`config.mk`:
```
export PLATFORM = ihp-sg13g2
export DESIGN_NAME = instr_fetch_unit
export DESIGN_NICKNAME = d
export VERILOG_FILES = /design/src/rtl/instr_fetch_unit.sv
export SDC_FILE = /design/constraint.sdc
export NUM_CORES = 1
export LEC_CHECK = 0
export BUFFER_PORTS_ARGS = -buffer_cell sg13g2_buf_2
export CAP_MARGIN = 20
export CELL_PAD_IN_SITES_DETAIL_PLACEMENT = 1
export CELL_PAD_IN_SITES_GLOBAL_PLACEMENT = 2
export CORE_ASPECT_RATIO = 1.75
export CORE_MARGIN = 25
export CORE_UTILIZATION = 38
export DETAILED_ROUTE_END_ITERATION = 7
export PLACE_DENSITY = 0.9
export SLEW_MARGIN = 0
export SYNTH_ARGS = -nofsm -noshare
export SYNTH_HDL_FRONTEND = slang
export SYNTH_SLANG_ARGS = --single-unit
```
`constraint.sdc`:
```
create_clock -name clk -period 1.6 [get_ports clk]
set_clock_uncertainty 0.05 [all_clocks]
set_input_delay 0.08 -clock clk [delete_from_list [all_inputs] [get_ports clk]]
set_output_delay 0.08 -clock clk [all_outputs]
set_load 0.01 [all_outputs]
```
`src/rtl/instr_fetch_unit.sv`:
```
// Instruction fetch unit: owns the PC, issues credit-limited word fetches and buffers responses for decode.
// Optional perf counters are enabled with `define IFU_PERF_CNT_EN.
module instr_fetch_unit #(
  parameter int ADDR_W   = 8,
  parameter int DATA_W   = 32,
  parameter int DEPTH    = 2,
  parameter int RESET_PC = 0
) (
  input  logic              clk,
  input  logic              reset,
  output logic              imem_req_valid,
  input  logic              imem_req_ready,
  output logic [ADDR_W-1:0] imem_req_addr,
  input  logic              imem_rsp_valid,
  input  logic [DATA_W-1:0] imem_rsp_data,
  output logic              dec_valid,
  input  logic              dec_ready,
  output logic [DATA_W-1:0] dec_instr,
  output logic [ADDR_W-1:0] dec_pc,
  output logic [5:0]        dec_op,
  output logic [5:0]        dec_fcode,
`ifdef IFU_PERF_CNT_EN
  output logic [31:0]       perf_fetch_cnt,
  output logic [31:0]       perf_stall_cnt,
`endif
  input  logic              redirect_valid,
  input  logic [ADDR_W-1:0] redirect_pc
);

  localparam int PTR_W = (DEPTH > 1) ? $clog2(DEPTH) : 1;
  localparam int CNT_W = $clog2(DEPTH + 1);

  logic [ADDR_W-1:0] pc;
  logic [DATA_W-1:0] data_mem [DEPTH];
  logic [ADDR_W-1:0] pc_mem   [DEPTH];
  logic [ADDR_W-1:0] tag_mem  [DEPTH];
  logic [PTR_W-1:0]  rd_ptr, wr_ptr, tag_rd_ptr, tag_wr_ptr;
  logic [CNT_W-1:0]  count, inflight, drop;
  logic [CNT_W-1:0]  inflight_nxt;
  logic              credit_ok, req_fire, push, pop;

  function automatic logic [PTR_W-1:0] next_ptr(input logic [PTR_W-1:0] p);
    return (p == PTR_W'(DEPTH - 1)) ? '0 : p + PTR_W'(1);
  endfunction

  // Issue side: credits cover both buffered and outstanding words, so the FIFO can never overflow.
  assign credit_ok      = ({1'b0, count} + {1'b0, inflight}) < (CNT_W + 1)'(DEPTH);
  assign imem_req_valid = !reset && !redirect_valid && credit_ok;
  assign imem_req_addr  = pc;
  assign req_fire       = imem_req_valid && imem_req_ready;
  assign inflight_nxt   = inflight + CNT_W'(req_fire) - CNT_W'(imem_rsp_valid);

  // Response side: a redirect in the same cycle makes the arriving word stale as well.
  assign push = imem_rsp_valid && (drop == '0) && !redirect_valid;
  assign pop  = dec_valid && dec_ready;

  always_ff @(posedge clk) begin
    if (reset) begin
      pc         <= ADDR_W'(RESET_PC);
      count      <= '0;
      inflight   <= '0;
      drop       <= '0;
      rd_ptr     <= '0;
      wr_ptr     <= '0;
      tag_rd_ptr <= '0;
      tag_wr_ptr <= '0;
    end else begin
      inflight <= inflight_nxt;
      if (req_fire)
        tag_wr_ptr <= next_ptr(tag_wr_ptr);
      if (imem_rsp_valid)
        tag_rd_ptr <= next_ptr(tag_rd_ptr);
      if (redirect_valid) begin
        // Everything still outstanding after this edge belongs to the old path.
        pc     <= redirect_pc & ~ADDR_W'(3);
        drop   <= inflight_nxt;
        count  <= '0;
        rd_ptr <= '0;
        wr_ptr <= '0;
      end else begin
        if (req_fire)
          pc <= pc + ADDR_W'(4);
        if (imem_rsp_valid && (drop != '0))
          drop <= drop - CNT_W'(1);
        if (push)
          wr_ptr <= next_ptr(wr_ptr);
        if (pop)
          rd_ptr <= next_ptr(rd_ptr);
        count <= count + CNT_W'(push) - CNT_W'(pop);
      end
    end
  end

  always_ff @(posedge clk) begin
    if (req_fire)
      tag_mem[tag_wr_ptr] <= pc;
    if (push) begin
      data_mem[wr_ptr] <= imem_rsp_data;
      pc_mem[wr_ptr]   <= tag_mem[tag_rd_ptr];
    end
  end

  // Head presentation: outputs read zero whenever the FIFO is empty, including right after reset.
  assign dec_valid = (count != '0);
  assign dec_instr = dec_valid ? data_mem[rd_ptr] : '0;
  assign dec_pc    = dec_valid ? pc_mem[rd_ptr]   : '0;
  assign dec_op    = dec_instr[31:26];
  assign dec_fcode = dec_instr[5:0];

`ifdef IFU_PERF_CNT_EN
  always_ff @(posedge clk) begin
    if (reset) begin
      perf_fetch_cnt <= '0;
      perf_stall_cnt <= '0;
    end else begin
      if (pop)
        perf_fetch_cnt <= perf_fetch_cnt + 32'd1;
      if (dec_ready && !dec_valid)
        perf_stall_cnt <= perf_stall_cnt + 32'd1;
    end
  end
`endif

endmodule

```
# ---- After elaboration in Yosys (flattened, before gate mapping)
# Memory sizes are Yosys's and may differ from the RTL's. A register that Yosys moved wholly into a read port is not among the register bits.
# Index checks and enable logic that the tools add are counted.
dict set report totals {
  elab_cells 59
  mem_count 3
  regBits 18
  mem_bits_rw 96
  out_inout_bits 62
  inputBits 46
}
# memory depth width rd rd_ports_with_merged_regs wr line_no
set memory_table {}
lappend memory_table {data_mem 2 32 1 1 1 34} ;# logic [DATA_W-1:0] data_mem [DEPTH];
lappend memory_table {pc_mem 2 8 1 1 1 35} ;# logic [ADDR_W-1:0] pc_mem [DEPTH];
lappend memory_table {tag_mem 2 8 1 1 1 36} ;# logic [ADDR_W-1:0] tag_mem [DEPTH];
dict set report classes {
  magnitude_cmp 1
  muxes 20
  reduce_logical 15
  addsub 11
}
# op n
set ops {}
lappend ops {{$mux W32} 1}
lappend ops {{$mux W8} 3}
lappend ops {{$mux W1} 14}
lappend ops {{$add A8 B3 Y8 const B} 1}
lappend ops {{$reduce_bool A2 Y1} 4}
lappend ops {{$logic_and A1 B1 Y1} 7}
lappend ops {{$add A1 B1 Y1 const B} 4}
lappend ops {{$add A2 B1 Y2} 2}
lappend ops {{$mux W2} 2}
lappend ops {{$sub A2 B1 Y2} 2}
lappend ops {{$add A2 B2 Y3} 1}
lappend ops {{$lt A3 B2 Y1 const B} 1}
lappend ops {{$logic_not A1 Y1} 2}
lappend ops {{$logic_not A2 Y1} 1}
lappend ops {{$reduce_or A2 Y1} 1}
lappend ops {{$sub A2 B1 Y2 const B} 1}

# ---- Depth between registers and ports, before layout
# Gate-level depths: netlist (run 1).
dict set report logic_depth {
  depth_word 7
  ltp_mapped 7
  ltp_nobuf 4
}

# ---- Worst setup path before layout (run 1)
# No wires, ideal clock.
dict set report synth_timing {
  path_type {reg-to-reg}
  start {reg count[0]}
  end {mem tag_mem[0][4]}
  arrival_ps 957
  period_less_slack_ps 1129
  required_ps 1428
  n_path_buf 2
  setup_ps 122
  stages_incl_launch_ff 7
  slack_ps 471
  cell_sequence {dfrbpq_1 buf_2 and2_1 or4_1 buf_1 nor2_2 mux2_1}
}
dict set report synth_between {
  elab_chain_cells 6
}
# item line_no
set synth_lines {}
lappend synth_lines {{from (decl)} 38} ;# logic [CNT_W-1:0] count, inflight, drop;
lappend synth_lines {{from (signal assigned)} 89} ;# count <= count + CNT_W'(push) - CNT_W'(pop);
lappend synth_lines {{$add A2 B2 Y3} 47} ;# assign credit_ok = ({1'b0, count} + {1'b0, inflight}) < (CNT_W + 1)'(DEPTH);
lappend synth_lines {{$lt A3 B2 Y1} 47}
lappend synth_lines {{$logic_and A1 B1 Y1} 48} ;# assign imem_req_valid = !reset && !redirect_valid && credit_ok;
lappend synth_lines {{$logic_and A1 B1 Y1} 50} ;# assign req_fire = imem_req_valid && imem_req_ready;
lappend synth_lines {{$mux W1} 95} ;# if (req_fire)
lappend synth_lines {{$mux W1 (implied by the code)} 96} ;# tag_mem[tag_wr_ptr] <= pc;
lappend synth_lines {{to (decl)} 36}
# Every way passes these cells.

# ---- Final worst setup path (run 1)
dict set report layout_timing {
  start {reg count[1]}
  end {out dec_instr[28]}
}
dict set report layout_between {
  elab_chain_cells 2
}
# item line_no
set layout_lines {}
lappend layout_lines {{$reduce_bool A2 Y1} 104} ;# assign dec_valid = (count != '0);
lappend layout_lines {{$mux W32} 105} ;# assign dec_instr = dec_valid ? data_mem[rd_ptr] : '0;
lappend layout_lines {{to (decl)} 18} ;# output logic [DATA_W-1:0] dec_instr,
# Every way passes these cells.

==> impl_results.md, run 1 <==
* Vias in the first global route at 4307
* Yosys warning count at 1
* Final core utilization at 0.516
* Post-synthesis sequential area ratio at 0.566
* Clock insertion delay at the later pin of the skew report at 0.30 ns
* Number of detailed-route iterations in the first pass at 4
* Sum of net half-perimeters after detailed placement at 15500 µm
* Worst slew margin at 0.891
* Die footprint at 0.0428 mm²
* Cell breakdown of the critical path: buf_1 > nor2_2 > buf_1 > buf_1 > a21oi_1 > buf_2
* Synth-to-Final Area Change at 33.8%
* Area post-placement at 0.0108 mm²
* Maximum clock insertion buffer count at 2
* Setup TNS at 0 ns
* Worst path depth at 6
* Shortest period the worst path allows at 1.43 ns
* Flop and latch count out of synthesis at 106
* Worst slack after detailed placement at 0.266 ns
* Most frequent standard cell in the layout excluding fill and tap cells: buf_2
* Number of antenna violations at the first check in global routing at 0
* CTS tree: done
* Detailed-route vias per instance at 5.28
* Cell class contributing the biggest share of worst-path delay: buffers and inverters
* Die width at 168 µm
* Detailed-route DRC error count at 0
* Share of final-layout standard cells stronger than drive strength 1 at 0.178
* Number of diodes added for antenna fixing at 0
* Fmax achieved at 699 MHz
* Finished layout cell area at 0.0123 mm²
* WL per Instance at 27.0 µm
* Total grt overflow at 0
* Worst-case reg-to-reg path depth at 6
* Critical path's slowest cell: dfrbpq_1
* Maximum vdd ir drop at 10.0 mV
* Setup CP Type: flip-flop to output port
* Clk sink count at 106
* Dominant synthesized flop cell: dfrbpq_1
* Count of different cell masters after synthesis at 29
* Clock transition at the registers of the reported paths at 0.03 ns
* Routed wire length at 19600 µm
* Commonest non-fill, non-tap cells in the layout: buf_2 (107), dfrbpq_1 (106), tiehi (106), mux2_1 (97), a21oi_1 (49)
* Overall via count from detail_route at 3832
* # Taps at 0
* Area of the multi-input gates at 0.00357 mm²
* Power Dens Cells at 610 mW/mm²
* Worst setup path end: dec_instr[28]
* Number of H-tree levels at 4
* Violations in the final reports: fanout limit
* Final critical-path share of the clock period at 0.895
* Routability congestion estimate at 0.547
* Final worst slack at 0.168 ns
* Fill cell instance count of the final layout at 1543
* Total Routing Usage GR at 0.0635
* ANT nets after route at 0
* Result of the run: finished with violations
* Post-CTS setup buffers at 0
* Most frequent cell on the critical path: buf_1
* Largest net degree at the start of global routing at 17
* I/O Pins at 108
* Slew Viols, Final at 0
* Number of max-fanout violations in the final report at 1
* Endpoint of the worst-slack reg-to-reg timing path: data_mem[1][0]
* CP startpoint kind: flip-flop
* Count of endpoints failing setup in the final report at 0
* Area of the mapped netlist at 0.00918 mm²
* Slew at the pin closest to its max-slew limit at 0.272 ns
* Worst Path Required at 1.47 ns
* CP startpoint: count[1]
* Mean post-synth cell area at 20.1 µm²
* Pwr Total at 7.49 mW
* Worst flop-to-flop path startpoint: drop[0]
* PortBufs at 101
* Total number of nets in the final design at 768
* Largest fanout on the critical path at 6
* Number of buffers created by CTS at 17
* CTS Root Cell: buf_8
* # Max-Cap Violations at 0
* RSZ-0062 raised after global routing: no
* Arrival time of data at the critical path endpoint at 1.30 ns
* Worst setup slack for register-to-register paths at 0.27 ns
* Number of standard cells after synthesis at 456
* Overall die height at 256 µm
* Buf/Inv on CP at 4
* Final hold vios at 0
* Static leakage at 739 nW
* Worst min path class: primary input to flip-flop
* Initial core utilization at 0.386
* Reg area at 0.00519 mm²
* Stage delay of the slowest cell on the critical path at 0.23 ns
* CORE AREA at 0.0238 mm²
* Starting DRT DRC Count at 193
* Crit end category: output port
* Total number of placement rows at 54
* Global-route wire length before repair at 30400 µm
## state kept, by name (all words and copies together) (netlist names), named ones only
signal	flops
count	2
data_mem	64
drop	2
imem_req_addr	6
inflight	2
pc_mem	12
rd_ptr	1
tag_mem	12
tag_rd_ptr	1
tag_wr_ptr	1
wr_ptr	1
## Yosys cell counts (3+ instances only)
cell | count | share of area
nand2b_1 | 42 | 0.041
o21ai_1 | 7 | 0.0069
nor3_1 | 3 | 0.0030
buf_2 | 5 | 0.0049
and2_1 | 4 | 0.0040
nor2b_1 | 6 | 0.0059
dfrbpq_1 | 106 | 0.57
inv_1 | 5 | 0.0030
or2_1 | 4 | 0.0040
a21oi_1 | 49 | 0.048
mux2_1 | 97 | 0.19
nor2_1 | 19 | 0.015
buf_4 | 5 | 0.0079
xnor2_1 | 8 | 0.013
nand2_1 | 41 | 0.032
buf_1 | 37 | 0.029
## how the worst min path moves through the flow
| stage | from | to | slack (ns) | depth (start not counted) |
|---|---|---|---|---|
| 2_1_floorplan | redirect_pc[2] | imem_req_addr[2] | 0.16 | 2 |
| 3_3_place_gp | imem_rsp_data[20] | data_mem[0][20] | 0.23 | 2 |
| 3_5_place_dp | imem_rsp_data[30] | data_mem[1][30] | 0.23 | 2 |
| 4_1_cts | redirect_pc[4] | imem_req_addr[4] | 0.05 | 5 |
| 5_1_grt | redirect_pc[4] | imem_req_addr[4] | 0.06 | 5 |
| 6_report | redirect_pc[4] | imem_req_addr[4] | 0.08 | 5 |
## metal layers
metal / track usage / wire [µm] / vias up
Metal1: - / - / 2048
Metal2: 0.173 / 11400 / 1739
Metal5: 0 / 0 / -
Metal4: 0 / 202 / 0
Metal3: 0.0907 / 7990 / 45
## what timing repair did
action / 4_1_cts / 5_1_grt
endpoints found under the hold margin: 73 / 0
setup endpoints to repair: 0 / 22
gates resized for setup: 0 / 2
hold buffers: 41 / 0
## area by class of cell
cell class / instances / share of cell area
Inverter: 5 / 0.00221
Tie cell: 110 / 0.0650
Timing Repair Buffer: 186 / 0.157
Multi-Input combinational cell: 296 / 0.290
Sequential cell: 106 / 0.423
Clock buffer: 17 / 0.0610
Clock inverter: 6 / 0.00266
## per-stage QoR
step,std cells,hold WS [ns]
6_report,726,0.0839
5_1_grt,726,0.0622
4_1_cts,726,0.0531
3_5_place_dp,662,0.233
3_3_place_gp,662,0.228
2_1_floorplan,564,0.158
## power breakdown
group	internal (mW)	total [mW]	switching, mW
clock network	1.51	2.28	0.770
registers	4.27	4.47	0.193
logic	0.458	0.748	0.290
## tightest hold or removal path, delay by kind of cell
kind                   cells  cell delay, ns
AO/OA/AOI/OAI              2            0.11
AND/OR/NAND/NOR            2            0.16
buffers and inverters      1            0.06
## logic make-up (layout without fill, tap and decap cells)
kind of cell | count (synthesis) | in the layout | share of synthesized area
other cells | 2 | 110 | 0.00158
xor+xnor | 8 | 8 | 0.0126
simple gates | 130 | 130 | 0.121
buf+inv | 52 | 214 | 0.0451
compound gates | 61 | 61 | 0.0622
flops | 106 | 106 | 0.566
mux | 97 | 97 | 0.192
Power figures use the tool's default switching activity.
==> run 2, diff against run 1 <==
- RECOVER_POWER: default -> 100
==> run 2 against run 1 <==
Net effect:
- the run still ends with fanout limit unresolved
- utilization shrank 0.48 points
- register-to-register slack got worse by 0.08 ns
- worst hold slack worse by 0.0021 ns
- global-route usage unchanged
- largest power group unchanged
- critical endpoint is now data_mem[0][3]
- routed wire length shrank 0.23%
- highest routed layer unchanged
- sequential power about the same
- combinational power decreased by 1%
- clock power about the same
- sequential cell count unchanged
- first-iteration DRC count shrank 5.2%
- final area down 0.93%
==> impl_results.md, run 2 (same netlist as run 1, synthesis figures left out) <==
* Clock insertion delay at the later pin of the skew report at 0.30 ns (about the same)
* Clk sink count at 106 (unchanged)
* Worst min path class: primary input to flip-flop
* Power Dens Cells at 615 mW/mm² (+0.79%)
* Overall die height at 256 µm (unchanged)
* Reg area at 0.00519 mm² (unchanged)
* Max reg flops at 64 (unchanged)
* Total number of placement rows at 54 (unchanged)
* Overall via count from detail_route at 3802 (-0.78%)
* Die footprint at 0.0428 mm² (unchanged)
* Die width at 168 µm (unchanged)
* Share of final-layout standard cells stronger than drive strength 1 at 0.0937 (-0.0840)
* Number of antenna violations at the first check in global routing at 0 (unchanged)
* Count of endpoints failing setup in the final report at 0 (unchanged)
* Number of diodes added for antenna fixing at 0 (unchanged)
* Global-route wire length before repair at 30400 µm (unchanged)
* PortBufs at 101 (unchanged)
* Routed wl Metal3 at 7980 µm (about the same)
* # Taps at 0 (unchanged)
* Routability congestion estimate at 0.547 (unchanged)
* Maximum clock insertion buffer count at 2 (unchanged)
* Maximum vdd ir drop at 9.46 mV (-5.5%)
* CP startpoint kind: primary input
* Vias in the first global route at 4307 (unchanged)
* Fill cell instance count of the final layout at 1566 (+1.5%)
* Slew Viols, Final at 0 (unchanged)
* Largest register by flop count: data_mem
* Synth-to-Final Area Change at 32.6%
* Final hold vios at 0 (unchanged)
* # Max-Cap Violations at 0 (unchanged)
* CTS tree: done
* Fmax achieved at 682 MHz (-2.3%)
* I/O Pins at 108 (unchanged)
* ANT nets after route at 0 (unchanged)
* Starting DRT DRC Count at 183 (-5.2%)
* Largest registers ranked by flip-flop count: data_mem: 64 flops, pc_mem: 12 flops, tag_mem: 12 flops
* Largest fanout on the critical path at 8 (+2)
* Number of H-tree levels at 4 (unchanged)
* Number of max-fanout violations in the final report at 1 (unchanged)
* Static leakage at 739 nW (about the same)
* Finished layout cell area at 0.0122 mm² (-0.93%)
* Routed wire length at 19500 µm (-0.23%)
* Highest routed metal layer: Metal4
* Setup TNS at 0 ns (unchanged)
* Setup CP Type: primary input to flip-flop
* Pwr Total at 7.48 mW (-0.14%)
* CTS Root Cell: buf_8
* Worst slew margin at 0.865 (-0.0264)
* Detailed-route vias per instance at 5.24 (-0.78%)
* WL per Instance at 26.9 µm (-0.23%)
* Total grt overflow at 0 (unchanged)
* Slew at the pin closest to its max-slew limit at 0.339 ns (+0.0661 ns)
* Violations in the final reports: fanout limit
* Final critical-path share of the clock period at 0.916 (+0.0212)
* Routed length on Metal2 at 11400 µm (+0.32%)
* Final core utilization at 0.511 (-0.00480)
* Clock transition at the registers of the reported paths at 0.03 ns (about the same)
* CORE AREA at 0.0238 mm² (unchanged)
* RSZ-0062 raised after global routing: no
* DR WL Metal4 at 126 µm (-38%)
* Largest net degree at the start of global routing at 17 (unchanged)
* Initial core utilization at 0.386 (unchanged)
* Sum of net half-perimeters after detailed placement at 15500 µm (unchanged)
* Result of the run: finished with violations
* Shortest period the worst path allows at 1.47 ns (+0.0339 ns)
* Number of detailed-route iterations in the first pass at 4 (unchanged)
* Worst Path Required at 1.73 ns (+0.26 ns)
* Detailed-route DRC error count at 0 (unchanged)
* Crit end category: flip-flop
* Commonest non-fill, non-tap cells in the layout: dfrbpq_1 (106), tiehi (106), mux2_1 (97), buf_1 (96), a21oi_1 (49)
* Total Routing Usage GR at 0.0635 (unchanged)
* Area post-placement at 0.0108 mm² (unchanged)
* Worst setup slack for register-to-register paths at 0.19 ns (-0.08 ns)
* Arrival time of data at the critical path endpoint at 1.60 ns (+0.30 ns)
* Total number of nets in the final design at 768 (unchanged)
* Area of the multi-input gates at 0.00356 mm² (-0.20%)
* Number of buffers created by CTS at 17 (unchanged)
-- run 2: cell types whose count changed in the layout (fill, tap and decap cells not counted) --
| cell | previous run | this run |
|---|---|---|
| nor2_1 | 18 | 19 |
| buf_2 | 107 | 48 |
| nand2_2 | 1 | 0 |
| nand2_1 | 41 | 42 |
| nor2_2 | 2 | 1 |
| buf_1 | 37 | 96 |
-- run 2: final timing paths --
| check | to | from | depth (start not counted) |
|---|---|---|---|
| max | data_mem[0][3] | imem_rsp_valid | 8 |
| min | imem_req_addr[4] | redirect_pc[4] | 5 |
| max reg2reg | tag_mem[0][6] | inflight[0] | 4 |
| min reg2reg | tag_mem[0][7] | tag_mem[0][7] | 1 |
-- run 2: metrics by stage --
stage               hold slack, ns  worst slack, ns  cells
floorplan                    0.158            0.471    564
global placement             0.228            0.309    662
detailed placement           0.233            0.266    662
CTS                         0.0531           0.0232    726
global route                0.0622           0.0291    726
finish                      0.0818            0.135    726
-- run 2: area by class of cell --
cell class,count,area share
Clock buffer,17,0.0616
Timing Repair Buffer,186,0.149
Sequential cell,106,0.427
Inverter,5,0.00224
Clock inverter,6,0.00268
Tie cell,110,0.0656
Multi-Input combinational cell,296,0.292
-- run 2: repair_timing --
item	4_1_cts	5_1_grt
hold buffers	41	0
hold endpoints to repair	73	0
gates resized for setup	0	2
endpoints found under the setup margin	0	22
setup buffers	0	0
-- run 2: where the power goes --
group	switching [mW]	internal [mW]	total, mW
logic	0.289	0.448	0.737
clock network	0.771	1.51	2.28
registers	0.192	4.27	4.46
total	1.25	6.23	7.48
-- run 2: worst max-delay path, stage by stage --
cell and delay [ns]:
dlygate4sd3_1 0.35, buf_1 0.17, nand2b_1 0.13, or2_1 0.15
nor2_1 0.07, buf_1 0.16, buf_1 0.27, mux2_1 0.22
-- run 2: metal layers --
layer	up-vias	GRT usage
Metal2	1720	0.173
Metal5	-	0
Metal3	35	0.0907
Metal1	2047	-
Metal4	0	0
==> run 3, diff against run 2 <==
- CELL_PAD_IN_SITES_DETAIL_PLACEMENT: 1 -> default
- CELL_PAD_IN_SITES_GLOBAL_PLACEMENT: 2 -> default
- CORE_UTILIZATION: 38 -> 45
- PLACE_DENSITY: 0.9 -> 0.77
==> run 3 against run 2 <==
Net effect:
- the run still ends with fanout limit unresolved
- setup slack got worse by 0.0046 ns
- sequential share of layout area rose by 0.11 points
- sequential cell count unchanged
- critical endpoint is now tag_mem[0][6]
- largest cell class unchanged
- worst hold slack lost 0.049 ns
- highest routed layer unchanged
- count of clock-buffer cells in the layout did not move
- die area fell by 12%
- critical path depth shrank 1
==> impl_results.md, run 3 (same netlist as run 1, synthesis figures left out) <==
* Result of the run: finished with violations
* Violations in the final reports: fanout limit
* Proportion of total power due to net switching at 0.161 (-0.00594)
* Final critical-path share of the clock period at 0.919 (+0.00289)
* Share of final-layout standard cells stronger than drive strength 1 at 0.103 (+0.00897)
* Worst setup slack for register-to-register paths at 0.18 ns (about the same)
* Vias in the first global route at 4040 (-6.2%)
* Synth-to-Final Area Change at 32.2%
* Shortest period the worst path allows at 1.47 ns (+0.00463 ns)
* RSZ-0062 raised after global routing: no
* # Taps at 0 (unchanged)
* Sum of net half-perimeters after detailed placement at 13800 µm (-10%)
* Slew at the pin closest to its max-slew limit at 0.323 ns (-0.0157 ns)
* WL per Instance at 24.4 µm (-9.4%)
* Worst setup path end: tag_mem[0][6]
* Power Dens Cells at 612 mW/mm² (-0.48%)
* Cell breakdown of the critical path: dlygate4sd3_1 > buf_1 > or2_1 > buf_1 > or4_1 > nor2_2 > mux2_1
* CORE AREA at 0.0199 mm² (-16%)
* Switching power total at 1.20 mW (-4.3%)
* Total Routing Usage GR at 0.0651 (+0.00159)
* Number of detailed-route iterations in the first pass at 4 (unchanged)
* Most frequent cell on the critical path: buf_1
* PortBufs at 101 (unchanged)
* Clock insertion delay at the later pin of the skew report at 0.29 ns (about the same)
* Static leakage at 573 nW (-22%)
* Maximum vdd ir drop at 6.90 mV (-27%)
* Worst flop-to-flop path startpoint: drop[1]
* Worst Path Required at 1.73 ns (about the same)
* Die footprint at 0.0378 mm² (-12%)
* I/O Pins at 108 (unchanged)
* Clock transition at the registers of the reported paths at 0.03 ns (about the same)
* Setup CP Type: primary input to flip-flop
* Worst min path class: primary input to flip-flop
* Worst-case reg-to-reg path depth at 6 (+2)
* Number of antenna violations at the first check in global routing at 0 (unchanged)
* Maximum clock insertion buffer count at 2 (unchanged)
* Routability congestion estimate at 0.528 (-3.4%)
* Die width at 158 µm (-5.7%)
* Largest fanout on the critical path at 6 (-2)
* Stage delay of the slowest cell on the critical path at 0.36 ns (about the same)
* Overall die height at 239 µm (-6.5%)
* Worst path depth at 7 (-1)
* Starting DRT DRC Count at 183 (unchanged)
* Number of buffers created by CTS at 17 (unchanged)
* Crit end category: flip-flop
* Final hold vios at 0 (unchanged)
* Slew Viols, Final at 0 (unchanged)
* Initial core utilization at 0.461 (+0.0754)
* Detailed-route DRC error count at 0 (unchanged)
* CP startpoint kind: primary input
* Arrival time of data at the critical path endpoint at 1.60 ns (about the same)
* Largest registers ranked by flip-flop count: data_mem: 64 flops, pc_mem: 12 flops, tag_mem: 12 flops
* CP startpoint: reset
* Count of endpoints failing setup in the final report at 0 (unchanged)
* Overall via count from detail_route at 3783 (-0.50%)
* Buf/Inv on CP at 3 (-1)
* Part of the power in the clock network at 0.302 (-0.003)
* Final core utilization at 0.610 (+0.0983)
* Internal power consumption at 6.23 mW (about the same)
* Global-route wire length before repair at 27500 µm (-9.5%)
* Detailed-route vias per instance at 5.25 (+0.19%)
* Largest register by flop count: data_mem
* ANT nets after route at 0 (unchanged)
* Worst slew margin at 0.871 (+0.00628)
* Combinational power share at 0.097 (-0.002)
* # Max-Cap Violations at 0 (unchanged)
* Relative contribution of sequential cells to total power at 0.601 (+0.004)
* Total number of nets in the final design at 763 (-0.65%)
* Setup TNS at 0 ns (unchanged)
* Clk sink count at 106 (unchanged)
* Pwr Total at 7.43 mW (-0.75%)
* Total number of placement rows at 49 (-9.3%)
* CTS Root Cell: buf_8
* Routed wire length at 17600 µm (-10%)
* Number of max-fanout violations in the final report at 1 (unchanged)
* Fill cell instance count of the final layout at 980 (-37%)
* Critical path's slowest cell: dlygate4sd3_1
* CTS tree: done
* Number of diodes added for antenna fixing at 0 (unchanged)
* Max reg flops at 64 (unchanged)
* Largest net degree at the start of global routing at 17 (unchanged)
* Total grt overflow at 0 (unchanged)
* Number of H-tree levels at 4 (unchanged)
* Fmax achieved at 680 MHz (-0.32%)
* Endpoint of the worst-slack reg-to-reg timing path: data_mem[1][6]
* Cell class contributing the biggest share of worst-path delay: simple AND/OR/NAND/NOR gates
* Commonest non-fill, non-tap cells in the layout: dfrbpq_1 (106), tiehi (106), mux2_1 (97), buf_1 (87), buf_2 (53)
-- run 3: how the worst min path moves through the flow --
stage                            startpoint                to  slack, ns  cells after the start
after CTS                    redirect_pc[5]  imem_req_addr[5]      0.008                      4
after detailed placement  imem_rsp_data[26]   data_mem[0][26]       0.23                      2
after global placement    imem_rsp_data[22]   data_mem[0][22]       0.23                      2
after global routing         redirect_pc[5]  imem_req_addr[5]       0.02                      4
final                        redirect_pc[5]  imem_req_addr[5]       0.03                      4
after floorplan              redirect_pc[2]  imem_req_addr[2]       0.16                      2
-- run 3: worst reg2reg max path: stages (launching register included) --
cell and delay [ns]:
dfrbpq_1 0.20, nand2b_1 0.13, nor2_1 0.17, nand2_1 0.26, buf_4 0.17, buf_1 0.16
mux2_1 0.18
-- run 3: final cells by class --
cell class                 count  area, µm²  area share
tie                          110        798      0.0657
clock buffer                  17        749      0.0617
sequential                   106       5190       0.428
inverter                       5       27.2     0.00224
multi-input combinational    296       3560       0.293
clock inverter                 6       32.7     0.00269
timing repair buffer         181       1780       0.147
-- run 3: repair_timing --
action | CTS | global route
gates resized for setup | 0 | 1
setup buffers | 0 | 0
hold endpoints to repair | 73 | 0
endpoints found under the setup margin | 0 | 20
hold buffers | 40 | 0
-- run 3: layer usage --
metal | GRT usage | wire length (µm)
Metal2 | 0.171 | 9880
Metal3 | 0.0953 | 7220
Metal5 | 0 | 0
Metal4 | 0.00106 | 484
-- run 3: metrics by stage --
step | hold slack, ns | std cells | worst slack [ns] | instance area (µm²)
floorplan | 0.158 | 564 | 0.471 | 9970
global route | 0.0250 | 721 | 0.00389 | 12100
detailed placement | 0.231 | 658 | 0.226 | 10800
CTS | 0.00809 | 721 | 0.00374 | 12300
global placement | 0.228 | 658 | 0.259 | 10800
finish | 0.0332 | 721 | 0.130 | 12100
-- run 3: power by group through the flow --
stage	Sequential (mW)	Clock, mW	Combinational [mW]
after floorplan	4.42	0	0.517
after global placement	4.47	0	0.633
after detailed placement	4.50	0	0.657
after CTS	4.46	2.28	0.727
after global routing	4.50	2.37	0.796
final	4.46	2.24	0.721
